`src/rtl/hazard_pc_ctrl.sv`:
```
// ---------------------------------------------------------------------------
// hazard_pc_ctrl
//   Pipeline control for the 5-stage RISC-V core.
//   - Detects load-use hazards and inserts one stall cycle.
//   - Freezes the whole pipeline while the data memory is busy.
//   - Steers PC redirects on taken branches and jumps.
//   - Flushes IF/ID for SHADOW extra cycles after a redirect, which covers the
//     instruction-memory latency.
//
// Ports
//   clk, reset (async, active-low)
//   id_rs1, id_rs2, id_use_rs1, id_use_rs2 : source operands of the ID instr
//   ex_mem_read, ex_rd                     : load in EX and its destination
//   ex_redirect                            : taken branch/jump resolved in EX
//   mem_busy                               : data memory not ready
//   bubble, pc_redirect                    : PC register / next-PC mux control
//   ifid_hold/flush, idex_hold/flush       : stage-register control
//   exmem_hold                             : holds EX/MEM and MEM/WB
//   stall_cnt                              : saturating count of bubble cycles
//   mem_timeout                            : sticky, busy ran past MAX_WAIT
//
// State   | meaning
// --------+---------------------------------------------------------------
// RUN     | normal flow; load-use stalls and redirects are handled here
// FREEZE  | data memory busy; every stage held
// SHADOW  | redirect issued; IF/ID flushed while fetch catches up
// ---------------------------------------------------------------------------
module hazard_pc_ctrl #(
    parameter int REG_W    = 5,
    parameter int SHADOW   = 1,
    parameter int MAX_WAIT = 15,
    parameter int CNT_W    = 16
) (
    input  logic             clk,
    input  logic             reset,
    input  logic [REG_W-1:0] id_rs1,
    input  logic [REG_W-1:0] id_rs2,
    input  logic             id_use_rs1,
    input  logic             id_use_rs2,
    input  logic             ex_mem_read,
    input  logic [REG_W-1:0] ex_rd,
    input  logic             ex_redirect,
    input  logic             mem_busy,
    output logic             bubble,
    output logic             pc_redirect,
    output logic             ifid_hold,
    output logic             ifid_flush,
    output logic             idex_hold,
    output logic             idex_flush,
    output logic             exmem_hold,
    output logic [CNT_W-1:0] stall_cnt,
    output logic             mem_timeout
);

    localparam logic [1:0] ST_RUN    = 2'd0;
    localparam logic [1:0] ST_FREEZE = 2'd1;
    localparam logic [1:0] ST_SHADOW = 2'd2;

    // Nine bits so MAX_WAIT+1 is representable for MAX_WAIT up to 255.
    localparam int               WAIT_W   = 9;
    localparam logic [WAIT_W-1:0] WAIT_LIM = WAIT_W'(MAX_WAIT);
    localparam logic [WAIT_W-1:0] WAIT_SAT = WAIT_W'(MAX_WAIT + 1);
    localparam logic [1:0]        SH_LOAD  = 2'(SHADOW);
    localparam logic [1:0]        ST_AFTER_REDIR = (SHADOW > 0) ? ST_SHADOW : ST_RUN;

    logic [1:0]        state;
    logic [1:0]        state_nxt;
    logic [1:0]        sh_cnt;
    logic [1:0]        sh_cnt_nxt;
    logic [WAIT_W-1:0] wait_cnt;
    logic              lu_hazard;

    assign lu_hazard = ex_mem_read && (ex_rd != '0) &&
                       ((id_use_rs1 && (id_rs1 == ex_rd)) ||
                        (id_use_rs2 && (id_rs2 == ex_rd)));

    always_comb begin
        bubble      = 1'b0;
        pc_redirect = 1'b0;
        ifid_hold   = 1'b0;
        ifid_flush  = 1'b0;
        idex_hold   = 1'b0;
        idex_flush  = 1'b0;
        exmem_hold  = 1'b0;
        state_nxt   = state;
        sh_cnt_nxt  = sh_cnt;

        // Outputs are gated by reset so they drop the moment reset asserts,
        // not at the next clock edge.
        if (reset) begin
            case (state)
                // FREEZE with mem_busy low behaves exactly like RUN, so both
                // states share one decode.
                ST_RUN, ST_FREEZE: begin
                    if (mem_busy) begin
                        bubble     = 1'b1;
                        ifid_hold  = 1'b1;
                        idex_hold  = 1'b1;
                        exmem_hold = 1'b1;
                        state_nxt  = ST_FREEZE;
                    end else if (ex_redirect) begin
                        pc_redirect = 1'b1;
                        ifid_flush  = 1'b1;
                        idex_flush  = 1'b1;
                        sh_cnt_nxt  = SH_LOAD;
                        state_nxt   = ST_AFTER_REDIR;
                    end else begin
                        if (lu_hazard) begin
                            bubble     = 1'b1;
                            ifid_hold  = 1'b1;
                            idex_flush = 1'b1;
                        end
                        state_nxt = ST_RUN;
                    end
                end
                ST_SHADOW: begin
                    // ID holds a flushed NOP here, so lu_hazard is irrelevant.
                    if (mem_busy) begin
                        bubble     = 1'b1;
                        ifid_hold  = 1'b1;
                        idex_hold  = 1'b1;
                        exmem_hold = 1'b1;
                    end else if (ex_redirect) begin
                        pc_redirect = 1'b1;
                        ifid_flush  = 1'b1;
                        idex_flush  = 1'b1;
                        sh_cnt_nxt  = SH_LOAD;
                    end else begin
                        ifid_flush = 1'b1;
                        sh_cnt_nxt = sh_cnt - 2'd1;
                        if (sh_cnt <= 2'd1) begin
                            state_nxt = ST_RUN;
                        end
                    end
                end
                default: state_nxt = ST_RUN;
            endcase
        end
    end

    always_ff @(posedge clk or negedge reset) begin
        if (!reset) begin
            state       <= ST_RUN;
            sh_cnt      <= '0;
            wait_cnt    <= '0;
            mem_timeout <= 1'b0;
            stall_cnt   <= '0;
        end else begin
            state  <= state_nxt;
            sh_cnt <= sh_cnt_nxt;

            // The first busy cycle (seen while still in RUN) counts as well.
            if (mem_busy) begin
                if (wait_cnt != WAIT_SAT) begin
                    wait_cnt <= wait_cnt + 1'b1;
                end
                if (wait_cnt >= WAIT_LIM) begin
                    mem_timeout <= 1'b1;
                end
            end else begin
                wait_cnt <= '0;
            end

            if (bubble && (stall_cnt != '1)) begin
                stall_cnt <= stall_cnt + 1'b1;
            end
        end
    end

endmodule
```
`config.mk`:
```
export PLATFORM = ihp-sg13g2
export DESIGN_NAME = hazard_pc_ctrl
export DESIGN_NICKNAME = d
export VERILOG_FILES = /design/src/rtl/hazard_pc_ctrl.sv
export SDC_FILE = /design/constraint.sdc
export NUM_CORES = 1
export LEC_CHECK = 0
export BUFFER_PORTS_ARGS = -buffer_cell sg13g2_buf_2
export CAP_MARGIN = 20
export CORE_MARGIN = 20
export CORE_UTILIZATION = 50
export CTS_CLUSTER_SIZE = 8
export DETAILED_ROUTE_END_ITERATION = 12
export GPL_ROUTABILITY_DRIVEN = 0
export PLACE_DENSITY = 0.81
export SYNTH_ARGS = -nofsm -noshare
export SYNTH_HDL_FRONTEND = slang
export SYNTH_SLANG_ARGS = --single-unit
```
`constraint.sdc`:
```
create_clock -name clk -period 1.77 [get_ports clk]
set_input_delay 0.0885 -clock clk [delete_from_list [all_inputs] [get_ports clk]]
set_output_delay 0.0885 -clock clk [all_outputs]
set_load 0.02 [all_outputs]
```
`ihp-sg13g2_excerpts/config.mk`:
```
# Excerpt of ihp-sg13g2/config.mk
# The design's config.mk overrides what is set with ?=.
export DONT_USE_CELLS += \
sg13g2_lgcp_1 \
sg13g2_sighold \
sg13g2_slgcp_1 \
sg13g2_dfrbp_2
export IO_PLACER_V ?= Metal2
export IO_PLACER_H ?= Metal3
export MIN_ROUTING_LAYER    ?= Metal2
export MAX_ROUTING_LAYER    ?= Metal5
```
`ihp-sg13g2_excerpts/tech.lef`:
```
# Excerpt of ihp-sg13g2/lef/sg13g2_tech.lef
LAYER Metal1
  TYPE ROUTING ;
  DIRECTION HORIZONTAL ;
  PITCH 0.42 ;
  WIDTH 0.16 ;
END Metal1
LAYER Metal2
  TYPE ROUTING ;
  DIRECTION VERTICAL ;
  PITCH 0.48 ;
  WIDTH 0.20 ;
END Metal2
LAYER Metal3
  TYPE ROUTING ;
  DIRECTION HORIZONTAL ;
  PITCH 0.42 ;
  WIDTH 0.20 ;
END Metal3
LAYER Metal4
  TYPE ROUTING ;
  DIRECTION VERTICAL ;
  PITCH 0.48 ;
  WIDTH 0.20 ;
END Metal4
LAYER Metal5
  TYPE ROUTING ;
  DIRECTION HORIZONTAL ;
  PITCH 0.42 ;
  WIDTH 0.20 ;
END Metal5
# Excerpt of ihp-sg13g2/lef/sg13g2_stdcell.lef
SITE CoreSite
  CLASS CORE ;
  SIZE 0.48 BY 3.78 ;
END CoreSite
```
`ihp-sg13g2_excerpts/setRC.tcl`:
```
# Excerpt of ihp-sg13g2/setRC.tcl
# kohm/um and pF/um, for estimates until the routed wires are extracted.
set_layer_rc -layer Metal2 -resistance 2.53519E-03 -capacitance 1.69121E-04
set_layer_rc -layer Metal3 -resistance 1.54329E-03 -capacitance 1.82832E-04
set_layer_rc -layer Metal4 -resistance 6.31424E-04 -capacitance 1.66454E-04
set_layer_rc -layer Metal5 -resistance 6.84051E-04 -capacitance 8.57431E-05
set_wire_rc -signal -resistance 2.07259E-03 -capacitance 1.73072E-04
set_wire_rc -clock -resistance 2.48603E-03 -capacitance 1.44812E-04
```
`ihp-sg13g2_excerpts/cells.lib`:
```
/* Excerpt of the cell library that the flow read, with its values unchanged. Cells: for some kinds
   of gate, the type with the most total area after synthesis (run 1). Some cells of the worst setup
   path after synthesis (run 1) are included. Some of that path's arcs have their delay table, with
   only the index points near the path's slews and loads. Where several tables fit an arc's edges,
   the slowest sets its delay; tables that set no delay on this path are left out. Everything else
   is left out. */
/* ihp-sg13g2/lib/sg13g2_stdcell_typ_1p20V_25C.lib */
library (sg13g2_stdcell_typ_1p20V_25C) {
  delay_model : table_lookup;
  capacitive_load_unit (1,pf);
  leakage_power_unit : "1pW";
  time_unit : "1ns";
  voltage_unit : "1V";
  input_threshold_pct_fall : 50;
  input_threshold_pct_rise : 50;
  nom_temperature : 25;
  nom_voltage : 1.2;
  output_threshold_pct_fall : 50;
  output_threshold_pct_rise : 50;
  slew_lower_threshold_pct_fall : 20;
  slew_lower_threshold_pct_rise : 20;
  slew_upper_threshold_pct_fall : 80;
  slew_upper_threshold_pct_rise : 80;
  operating_conditions (sg13g2_stdcell_typ_1p20V_25C) {
    process : 1;
    temperature : 25;
    voltage : 1.2;
  }
  lu_table_template (TIMING_DELAY_7x7ds1) {
    variable_1 : input_net_transition;
    variable_2 : total_output_net_capacitance;
  }
  cell (sg13g2_and4_2) {
    area : 16.3296;
    pin (X) {
      direction : "output";
      function : "(A*B*C*D)";
      timing () {
        related_pin : "D";
        timing_sense : positive_unate;
        timing_type : combinational;
        cell_rise (TIMING_DELAY_7x7ds1) {
          index_1 ("0.0966, 0.174");
          index_2 ("0.001, 0.0468");
          values ( \
            "0.1966, 0.295924", \
            "0.218312, 0.318436" \
          );
        }
      }
    }
    pin (A) {
      direction : "input";
      capacitance : 0.00237367;
    }
    pin (B) {
      direction : "input";
      capacitance : 0.00249258;
    }
    pin (C) {
      direction : "input";
      capacitance : 0.00249039;
    }
    pin (D) {
      direction : "input";
      capacitance : 0.0024971;
    }
  }
  cell (sg13g2_buf_4) {
    area : 14.5152;
    pin (X) {
      direction : "output";
      function : "A";
      timing () {
        related_pin : "A";
        timing_sense : positive_unate;
        timing_type : combinational;
        cell_fall (TIMING_DELAY_7x7ds1) {
          index_1 ("0.174, 0.3294");
          index_2 ("0.001, 0.0936");
          values ( \
            "0.124525, 0.191821", \
            "0.159644, 0.231784" \
          );
        }
      }
    }
    pin (A) {
      direction : "input";
      capacitance : 0.00370215;
    }
  }
  cell (sg13g2_dfrbpq_1) {
    area : 48.9888;
    cell_leakage_power : 510.516;
    pin (Q) {
      direction : "output";
      function : "IQ";
    }
    pin (CLK) {
      direction : "input";
      capacitance : 0.00276968;
    }
    pin (D) {
      direction : "input";
      capacitance : 0.00141962;
    }
    pin (RESET_B) {
      direction : "input";
      capacitance : 0.00508666;
    }
    ff (IQ,IQN) {
      clear : "RESET_B'";
      clocked_on : "CLK";
      next_state : "D";
    }
  }
  cell (sg13g2_nand3_1) {
    area : 9.072;
    cell_leakage_power : 87.1848;
    pin (Y) {
      direction : "output";
      function : "!(A*B*C)";
    }
    pin (A) {
      direction : "input";
      capacitance : 0.00287977;
    }
    pin (B) {
      direction : "input";
      capacitance : 0.00300949;
    }
    pin (C) {
      direction : "input";
      capacitance : 0.00297917;
    }
  }
  cell (sg13g2_nand4_1) {
    area : 10.8864;
    pin (Y) {
      direction : "output";
      function : "!(A*B*C*D)";
      timing () {
        related_pin : "D";
        timing_sense : negative_unate;
        timing_type : combinational;
        cell_fall (TIMING_DELAY_7x7ds1) {
          index_1 ("0.0186, 0.0966, 0.174");
          index_2 ("0.001, 0.0234");
          values ( \
            "0.0829563, 0.26089", \
            "0.108794, 0.289985", \
            "0.1265, 0.313436" \
          );
        }
      }
    }
    pin (A) {
      direction : "input";
      capacitance : 0.00287103;
    }
    pin (B) {
      direction : "input";
      capacitance : 0.00301034;
    }
    pin (C) {
      direction : "input";
      capacitance : 0.00302907;
    }
    pin (D) {
      direction : "input";
      capacitance : 0.00299934;
    }
  }
  cell (sg13g2_xnor2_1) {
    area : 14.5152;
    cell_leakage_power : 194.767;
    pin (Y) {
      direction : "output";
      function : "!(A^B)";
      timing () {
        related_pin : "B";
        timing_sense : positive_unate;
        timing_type : combinational;
        when : "A";
        cell_rise (TIMING_DELAY_7x7ds1) {
          index_1 ("0.0186, 0.0966");
          index_2 ("0.001, 0.0234");
          values ( \
            "0.0680719, 0.134896", \
            "0.100331, 0.168662" \
          );
        }
      }
    }
    pin (A) {
      direction : "input";
      capacitance : 0.00562179;
    }
    pin (B) {
      direction : "input";
      capacitance : 0.00508831;
    }
  }
}
```
-- Cells and area after synthesis (run 1), for the excerpt's cell types
- instances and area (cell ; number ; area (sq um)):
    dfrbpq_1 ; 30 ; 1469.7
    xnor2_1 ; 19 ; 275.8
    nand3_1 ; 14 ; 127.0
    nand4_1 ; 10 ; 108.9
    and4_2 ; 1 ; 16.3
    buf_4 ; 1 ; 14.5
    types not in the excerpt (18) ; 91 ; 892.6
    total ; 166 ; 2904.7

-- Slew, load and delay along the worst setup path after synthesis (run 1)
Ideal clock, no wire load.
- path kind: register to register
- launch clock arrival: 0.0000 ns
- arc by arc (cell ; arc ; edges ; slew at the input (ns) ; fanout ; output load (pF) ; cell delay (ns) ; arrival at the output (ns)):
    dfrbpq_1 ; CLK to Q ; rise to rise ; 0.0000 ; 4 ; 0.0311 ; 0.2339 ; 0.2339
    and4_2 ; D to X ; rise to rise ; 0.1340 ; 4 ; 0.0120 ; 0.2309 ; 0.4648
    nand4_1 ; D to Y ; rise to fall ; 0.0612 ; 3 ; 0.0110 ; 0.1774 ; 0.6422
    nor4_2 ; D to Y ; fall to rise ; 0.1689 ; 3 ; 0.0093 ; 0.1556 ; 0.7979
    nand4_1 ; D to Y ; rise to fall ; 0.1557 ; 5 ; 0.0150 ; 0.2388 ; 1.0366
    buf_4 ; A to X ; fall to fall ; 0.2070 ; 10 ; 0.0287 ; 0.1524 ; 1.1891
    nand4_1 ; C to Y ; fall to rise ; 0.0435 ; 1 ; 0.0051 ; 0.0560 ; 1.2450
    xnor2_1 ; B to Y ; rise to rise ; 0.0527 ; 1 ; 0.0014 ; 0.0834 ; 1.3285
- data arrival time: 1.3285 ns
- required time: 1.6420 ns
- setup slack: 0.3135 ns

==> run_results.csv, run 1 <==
group,metric,value,unit
setup_path,cp.buffers_inverters,1,
grt,grt_pass1_wl,8.17,mm
placement,dpl.hpwl,4.22,mm
drt,drc,0,
sta,max_freq,639,MHz
setup_path,endpoint_kind,"flip-flop",
sta,relSlewSlack,85.9,%
clocking,clock_latency,0.21,ns
setup_path,ff2ff_setup_slack,0.21,ns
setup_path,crit_start,"stall_cnt[2]",
setup_path,rr_worst_depth,7,
clocking,cts.sink_count,30,
setup_path,crit_top_cell,"nand4_1",
placement,placed_area,3340,µm²
synth,synth_cell_types,24,
floorplanning,num_rows,19,
cells_and_area,syn2layout_area_growth,19.8,%
cells_and_area,multi_input_area,1320,µm²
cells_and_area,final_nets,249,
floorplanning,tap_cells,0,
setup_path,crit_required,1.86,ns
clocking,cts_resized,0,
clocking,htreeDepth,3,
drt,first_pass_iters,4,
cells_and_area,antenna_cells,0,
setup_path,crit_chain,"and4_2 -> nand4_1 -> nor4_2 -> nand4_1 -> buf_1 -> nand4_1 -> xnor2_1",
clocking,clockRootBuffer,"buf_4",
clocking,post-cts-setup-buffers,0,
run_status,outcome,"finished, final reports clean",
setup_path,cpLargestDelayFamily,"simple AND/OR/NAND/NOR gates",
sta,drv_fanout,0,
power_and_ir_drop,p_leak,0.143,µW
setup_path,max_stage_delay,0.23,ns
floorplanning,coreArea,5450,µm²
setup_path,crit_cells,7,
grt,grt_max_degree,9,
setup_path,worst-path-max-fanout,8,
setup_path,crit_type,"flip-flop to flip-flop",
drt,routedWlPerCell,22.6,µm
floorplanning,io_pins,46,
synth,netlist_instances,166,
power_and_ir_drop,cellPowerDensity,475,nW/µm²
cells_and_area,fin_area,3480,µm²
grt,antenna_found_initial,0,
synth,synth_top_cell_area_share,50.6,%
placement,portBuffers,45,
synth,synth_top_flop_cell,"dfrbpq_1",
sta,clock_skew,0.00210,ns
floorplanning,die_h,116,µm
sta,tightest_slew,0.354,ns
drt,dr_wl_metal3,2.45,mm
drt,drtAntennaViolNets,0,
setup_path,cp-endpoint,"stall_cnt[3]",
setup_path,arrival,1.65,ns
synth,yosysMostFrequentCell,"dfrbpq_1",
clocking,holdBufCountCts,0,
floorplanning,fp.dieArea,13500,µm²
synth,yosys_warnings,1,
drt,wl_metal2,2.64,mm
synth,synth_nets,188,
clocking,clk_pin_slew,0.04,ns
setup_path,cp-start-kind,"flip-flop",
floorplanning,start_util,53.3,%
sta,grt_setup_unrepaired,"false",
sta,finalCritPeriodShare,88.4,%
clocking,cts_buffers,9,
job,drv_cap,0,
cells_and_area,ff_latch_area,1470,µm²
clocking,clock_path_buffers,2,
sta,setup_viol,0,
setup_path,crit_slowest_cell,"and4_2",
grt,overflow,0,
drt,metal4_wirelength,40,µm
synth,ys_seq_elements,30,
synth,synthTopCellsByCount,"dfrbpq_1, xnor2_1, nand3_1, xor2_1, nor2_1",
drt,drt_iter0_drc,53,
drt,vias,1279,
hold_path,min_path_type,"input port to flip-flop",
synth,synth.avg_cell_area,17.5,µm²
synth,synth.largest_area_cell,"dfrbpq_1",
drt,viasPerCell,5.63,
clocking,cts_tree,"done",
setup_path,r2r_start,"stall_cnt[2]",
setup_path,reg2reg_to,"stall_cnt[3]",
cells_and_area,drive_above_1_share,24.7,%
sta,drv_slew,0,
grt,grt_pass1_vias,1383,
sta,hold_violations,0,
synth,seq_area_frac_synth,50.6,%
power_and_ir_drop,ir_worst_vdd,2.13,mV
synth,synth_area,2900,µm²
grt,grt_usage,5.56,%
cells_and_area,n_fill_cell,269,
sta,min_period,1.56,ns
floorplanning,die_width,116,µm
synth,netlist_top_cells_area,"dfrbpq_1, xnor2_1, xor2_1",
drt,routed_wl,5.14,mm
sta,setup-tns-final,0,ns
-- registers in the layout (all words and copies together), names as in the netlist --
signal / count
stall_cnt: 16
wait_cnt: 9
sh_cnt: 2
state: 2
mem_timeout: 1
-- cell type report --
| class | count | share of cell area (%) |
|---|---|---|
| Clock buffer | 9 | 3.75 |
| Clock inverter | 2 | 0.313 |
| Inverter | 9 | 1.41 |
| Multi-Input combinational cell | 120 | 38.1 |
| Sequential cell | 30 | 42.2 |
| Timing Repair Buffer | 57 | 14.2 |
-- power breakdown --
part | switching [µW] | internal, µW
combinational | 123 | 114
clock | 149 | 189
sequential | 54.5 | 1020
-- how the worst min path moves through the flow --
stage                             end      from  slack (ns)  cells after the start
after floorplan           mem_timeout     reset        0.19                      0
after global placement    wait_cnt[8]  mem_busy        0.26                      2
after detailed placement  wait_cnt[8]  mem_busy        0.26                      2
after CTS                 wait_cnt[8]  mem_busy        0.04                      2
after global routing      wait_cnt[8]  mem_busy        0.03                      2
final                     wait_cnt[8]  mem_busy        0.05                      2
-- per-layer routing --
layer | vias up | global-route usage (%) | share of wire, %
Metal1 | 709 | - | -
Metal2 | 557 | 13.2 | 51
Metal3 | 13 | 9.45 | 48
Metal4 | 0 | 0 | 0.78
Metal5 | - | 0 | 0
-- worst register-to-register path: cells and delay by family (launching register included) --
family	cells	stage delay, ns
and+or+nand+nor	5	0.95
xor gates and xnor gates	1	0.09
buffers and inverters	1	0.18
DFF	1	0.22
-- per-stage QoR --
step / util [%] / hold slack, ns / total power, µW / std cells / setup WS, ns
5_1_grt: 63.9 / 0.0322 / 1720 / 227 / 0.0878
6_report: 63.9 / 0.0463 / 1650 / 227 / 0.206
4_1_cts: 63.9 / 0.0381 / 1670 / 227 / 0.203
2_1_floorplan: - / 0.186 / 1220 / 166 / 0.314
3_3_place_gp: 61.3 / 0.260 / 1330 / 216 / 0.296
3_5_place_dp: 61.3 / 0.264 / 1330 / 216 / 0.208
-- cells in the final DEF (no fill, tap or decap), drive strengths merged --
cell | netlist | layout
nor2b | 3 | 3
mux2 | 4 | 4
and4 | 1 | 1
o21ai | 7 | 7
xor2 | 13 | 13
nand4 | 10 | 10
inv | 9 | 11
nand3 | 14 | 14
or2 | 1 | 1
nor4 | 6 | 6
nand2 | 8 | 8
dfrbpq | 30 | 30
a22oi | 3 | 3
a21oi | 2 | 2
nor3 | 3 | 3
buf | 7 | 66
and3 | 2 | 2
nand2b | 5 | 5
nor2 | 11 | 11
and2 | 8 | 8
xnor2 | 19 | 19
-- cells by family (layout without fill, tap and decap cells) --
logic type / after synthesis / count (layout) / synth area share [%]
buf+inv: 16 / 77 / 3.81
xor+xnor: 32 / 32 / 16.0
compound gates: 12 / 12 / 3.93
simple gates: 72 / 72 / 23.2
mux: 4 / 4 / 2.50
flops: 30 / 30 / 50.6
Note: power is estimated with default switching activity, not from simulation.
==> inputs of run 2 (changes only) <==
Settings changed: PLACE_DENSITY 0.81 to 0.73.
==> run 2 against run 1 <==
  * Worst hold slack better by 0.058 ns
  * Final area fell by 0.21%
  * Final cell count decreased by 0.44%
  * Clock skew rose by 0.0052 ns
  * Total power is 0.54% higher
  * Routed wire length rose by 5.8%
  * Die area unchanged
  * Sequential cell count unchanged
  * Register-to-register slack got worse by 0.04 ns
  * Critical path type unchanged
  * Highest routed layer unchanged
==> run_results.csv, run 2 (synthesized netlist as in run 1, its figures left out) <==
group,metric,value,unit
floorplanning,start_util,53.3,%
setup_path,crit_top_cell,"nand4_1",
sta,finalCritPeriodShare,90.5,%
cells_and_area,layout_common_cells,"buf_2, dfrbpq_1, xnor2_1",
grt,grt_pass1_wl,8.68,mm
setup_path,crit_chain,"and4_2 -> nand4_1 -> nor4_2 -> nand4_1 -> buf_1 -> nand4_1 -> xnor2_1",
clocking,cts.sink_count,30,
sta,clock_skew,0.00734,ns
placement,dpl.hpwl,4.38,mm
clocking,clock_path_buffers,2,
drt,dr_wl_metal3,2.50,mm
clocking,cts_tree,"done",
setup_path,endpoint_kind,"flip-flop",
setup_path,crit_required,1.85,ns
drt,viasPerCell,5.88,
sta,timing.hold.ws,0.104,ns
grt,grt_usage,5.80,%
floorplanning,tap_cells,0,
sta,grt_setup_unrepaired,"false",
job,drv_cap,0,
clocking,htreeDepth,3,
run_status,outcome,"finished, final reports clean",
grt,antenna_found_initial,0,
cells_and_area,syn2layout_area_growth,19.6,%
sta,drv_fanout,0,
drt,first_pass_iters,4,
sta,min_period,1.60,ns
cells_and_area,n_fill_cell,281,
placement,pre_cts_ws,0.185,ns
power_and_ir_drop,p_leak,0.141,µW
cells_and_area,antenna_cells,0,
floorplanning,die_h,116,µm
power_and_ir_drop,cellPowerDensity,479,nW/µm²
cells_and_area,reg_top3,"stall_cnt (16), wait_cnt (9)",
drt,drc,0,
power_and_ir_drop,ir_worst_vdd,1.96,mV
sta,drv_slew,0,
clocking,cts_resized,0,
setup_path,crit_type,"flip-flop to flip-flop",
sta,relSlewSlack,86.9,%
sta,tightest_slew,0.329,ns
clocking,holdBufCountCts,0,
drt,routedWlPerCell,24.0,µm
cells_and_area,regMostFlops,"stall_cnt",
sta,setup-tns-final,0,ns
drt,vias,1329,
drt,routed_wl,5.43,mm
drt,drt_iter0_drc,54,
clocking,cts_buffers,9,
placement,portBuffers,45,
cells_and_area,layout_commonest_cell,"buf_2",
drt,top_layer,"Metal4",
floorplanning,io_pins,46,
sta,setup_viol,0,
cells_and_area,drive_above_1_share,24.8,%
drt,metal4_wirelength,142,µm
sta,setup_ws,0.167,ns
setup_path,max_stage_delay,0.27,ns
setup_path,cp-start-kind,"flip-flop",
grt,grt_pass1_vias,1414,
floorplanning,fp.dieArea,13500,µm²
sta,max_freq,624,MHz
cells_and_area,final_util,63.8,%
hold_path,min_path_type,"input port to flip-flop",
sta,hold_violations,0,
floorplanning,coreArea,5450,µm²
setup_path,cpLargestDelayFamily,"simple AND/OR/NAND/NOR gates",
clocking,clockRootBuffer,"buf_4",
floorplanning,num_rows,19,
setup_path,cp.buffers_inverters,1,
clocking,clock_latency,0.21,ns
grt,overflow,0,
drt,drtAntennaViolNets,0,
setup_path,worst-path-max-fanout,8,
drt,wl_metal2,2.79,mm
floorplanning,die_width,116,µm
setup_path,arrival,1.69,ns
cells_and_area,largest_register_ffs,16,
clocking,clk_pin_slew,0.04,ns
cells_and_area,final_nets,248,
setup_path,crit_slowest_cell,"nand4_1",
grt,grt_max_degree,9,
clocking,post-cts-setup-buffers,0,
run 2: changes by cell type in the layout (fill, tap and decap cells not counted), sizes merged:
cell	previous run	this run
buf	66	65
run 2: worst paths after layout:
kind                                    from            end  slack, ns  cells past startpoint
min in group asynchronous              reset  stall_cnt[15]       0.31                      2
worst max register to register  stall_cnt[2]   stall_cnt[3]       0.17                      7
max in group asynchronous              reset    mem_timeout       0.75                      5
worst min register to register   mem_timeout    mem_timeout       0.28                      1
worst min-delay path             ex_redirect       state[1]       0.10                      3
worst max-delay path            stall_cnt[2]   stall_cnt[3]       0.17                      7
run 2: area by class of cell:
cell class              instances  area, µm²  share of cell area, %
multi-input cells             120       1320                   38.1
flip-flops and latches         30       1470                   42.3
repair buffers                 56        488                   14.1
clock inverters                 2       10.9                  0.313
clock buffers                   9        131                   3.76
inverters                       9       49.0                   1.41
run 2: worst min-delay path: cells and delay by family:
family	cells	cell delay, ns
AO/OA/AOI/OAI	1	0.06
buffers and inverters	2	0.13
run 2: through the flow:
step	total power (µW)	std cells	area, µm²
2_1_floorplan	1220	166	2900
5_1_grt	1720	226	3470
3_3_place_gp	1320	215	3330
6_report	1660	226	3470
3_5_place_dp	1330	215	3330
4_1_cts	1670	226	3470
run 2: routing by layer:
| metal | GRT usage (%) | vias to the layer above |
|---|---|---|
| Metal4 | 0.0701 | 0 |
| Metal1 | - | 705 |
| Metal3 | 9.35 | 38 |
| Metal5 | 0 | - |
| Metal2 | 14.4 | 586 |
run 2: power breakdown:
part           switching [µW]  internal, µW
Clock                     154           189
Sequential               56.3          1020
Combinational             127           114
Total                     337          1330
==> inputs of run 3 (changes only) <==
Settings changed: CORE_ASPECT_RATIO from default to 1.25.
==> run 3 against run 2 <==
  * Total power rose by 0.36%
  * Clock skew is 0.0039 ns lower
  * Routed wire length increased by 1.4%
  * Final cell count up 0.44%
  * Via count increased by 0.23%
  * Worst hold slack worse by 0.042 ns
  * Largest cell class unchanged
  * Highest routed layer unchanged
==> run_results.csv, run 3 (synthesized netlist as in run 1, its figures left out) <==
group,metric,value,unit
sta,setup_viol,0,
setup_path,ff2ff_setup_slack,0.24,ns
sta,clock_skew,0.00341,ns
sta,min_period,1.53,ns
setup_path,max_stage_delay,0.23,ns
power_and_ir_drop,p_leak,0.140,µW
clocking,holdBufCountCts,0,
setup_path,crit_chain,"and4_2 -> nand4_1 -> nor4_2 -> nand4_1 -> buf_1 -> nand4_1 -> xnor2_1",
cells_and_area,antenna_cells,0,
clocking,clock_latency,0.21,ns
cells_and_area,final_nets,249,
drt,drc,0,
sta,tightest_slew,0.252,ns
grt,grt_use_metal3,9.06,%
floorplanning,io_pins,46,
power_and_ir_drop,cellPowerDensity,480,nW/µm²
clocking,clock_path_buffers,2,
grt,grt_pass1_wl,8.60,mm
clocking,cts_buffers,9,
sta,timing.hold.ws,0.0620,ns
cells_and_area,syn2layout_area_growth,19.8,%
run_status,outcome,"finished, final reports clean",
sta,drv_fanout,0,
hold_path,min_path_type,"input port to async pin",
grt,antenna_found_initial,0,
drt,routed_wl,5.51,mm
cells_and_area,layout_common_cells,"buf_2, dfrbpq_1, xnor2_1",
drt,vias,1332,
cells_and_area,largest_register_ffs,16,
setup_path,crit_slowest_cell,"dfrbpq_1",
floorplanning,tap_cells,0,
floorplanning,fp.dieArea,13500,µm²
clocking,cts_resized,0,
clocking,cts.sink_count,30,
clocking,clk_pin_slew,0.04,ns
setup_path,cp-start-kind,"flip-flop",
power_and_ir_drop,ir_worst_vdd,3.57,mV
setup_path,endpoint_kind,"flip-flop",
cells_and_area,drive_above_1_share,24.7,%
sta,max_freq,653,MHz
floorplanning,num_rows,21,
drt,metal4_wirelength,114,µm
sta,grt_setup_unrepaired,"false",
drt,viasPerCell,5.87,
grt,grt_use_metal4,0,%
sta,relSlewSlack,89.9,%
setup_path,worst-path-max-fanout,8,
drt,drtAntennaViolNets,0,
sta,finalCritPeriodShare,86.5,%
floorplanning,start_util,54.1,%
drt,routedWlPerCell,24.3,µm
sta,setup-tns-final,0,ns
setup_path,arrival,1.62,ns
grt,overflow,0,
cells_and_area,regMostFlops,"stall_cnt",
drt,first_pass_iters,4,
cells_and_area,layout_commonest_cell,"buf_2",
cells_and_area,reg_top3,"stall_cnt (16), wait_cnt (9)",
sta,hold_violations,0,
grt,grt_usage,5.88,%
setup_path,crit_top_cell,"nand4_1",
sta,drv_slew,0,
grt,grt_max_degree,9,
clocking,clockRootBuffer,"buf_4",
job,drv_cap,0,
floorplanning,die_width,108,µm
clocking,cts_tree,"done",
drt,dr_wl_metal3,2.40,mm
grt,top_usage_layer,"Metal2",
grt,use_metal2,15.4,%
setup_path,rr_worst_depth,7,
placement,dpl.hpwl,4.46,mm
floorplanning,die_h,125,µm
clocking,post-cts-setup-buffers,0,
floorplanning,coreArea,5370,µm²
grt,grt_pass1_vias,1319,
drt,wl_metal2,2.99,mm
drt,drt_iter0_drc,39,
setup_path,crit_required,1.86,ns
clocking,htreeDepth,3,
setup_path,crit_type,"flip-flop to flip-flop",
placement,portBuffers,45,
run 3: changes by cell type in the layout (fill, tap and decap cells not counted):
cell,change
buf_1,+1
run 3: worst paths after layout:
kind / startpoint / end
max: stall_cnt[2] / stall_cnt[3]
min: reset / sh_cnt[0]
min in group clk: ex_redirect / state[1]
max in group asynchronous: reset / mem_timeout
max reg2reg: stall_cnt[2] / stall_cnt[3]
min reg2reg: mem_timeout / mem_timeout
run 3: critical path: cells and delay by family (launching register included):
kind | cells | cell delay [ns]
flops | 1 | 0.23
xor+xnor | 1 | 0.09
buf+inv | 1 | 0.17
simple gates | 5 | 0.91
run 3: final cells by class:
class                   count  area (µm²)
clock buffers               9         131
flip-flops and latches     30        1470
inverters                   9        49.0
clock inverters             2        10.9
multi-input cells         120        1320
fillers                   259        1890
repair buffers             57         495
run 3: per-layer routing:
metal / part of all wire (%) / up-vias
Metal3: 44 / 20
Metal4: 2.1 / 0
Metal1: - / 714
Metal2: 54 / 598
Metal5: 0 / -
run 3: per-stage QoR:
| step | std cells | util, % | worst slack [ns] | power (µW) | instance area, µm² |
|---|---|---|---|---|---|
| 2_1_floorplan | 166 | - | 0.314 | 1220 | 2900 |
| 3_3_place_gp | 216 | 62.1 | 0.287 | 1320 | 3340 |
| 3_5_place_dp | 216 | 62.1 | 0.220 | 1340 | 3340 |
| 4_1_cts | 227 | 64.8 | 0.252 | 1680 | 3480 |
| 5_1_grt | 227 | 64.8 | 0.112 | 1740 | 3480 |
| 6_report | 227 | 64.8 | 0.239 | 1670 | 3480 |
run 3: where the power goes:
part / internal (µW) / switching, µW / total [µW]
Clock: 189 / 154 / 343
Sequential: 1020 / 59.6 / 1080
Combinational: 114 / 128 / 242
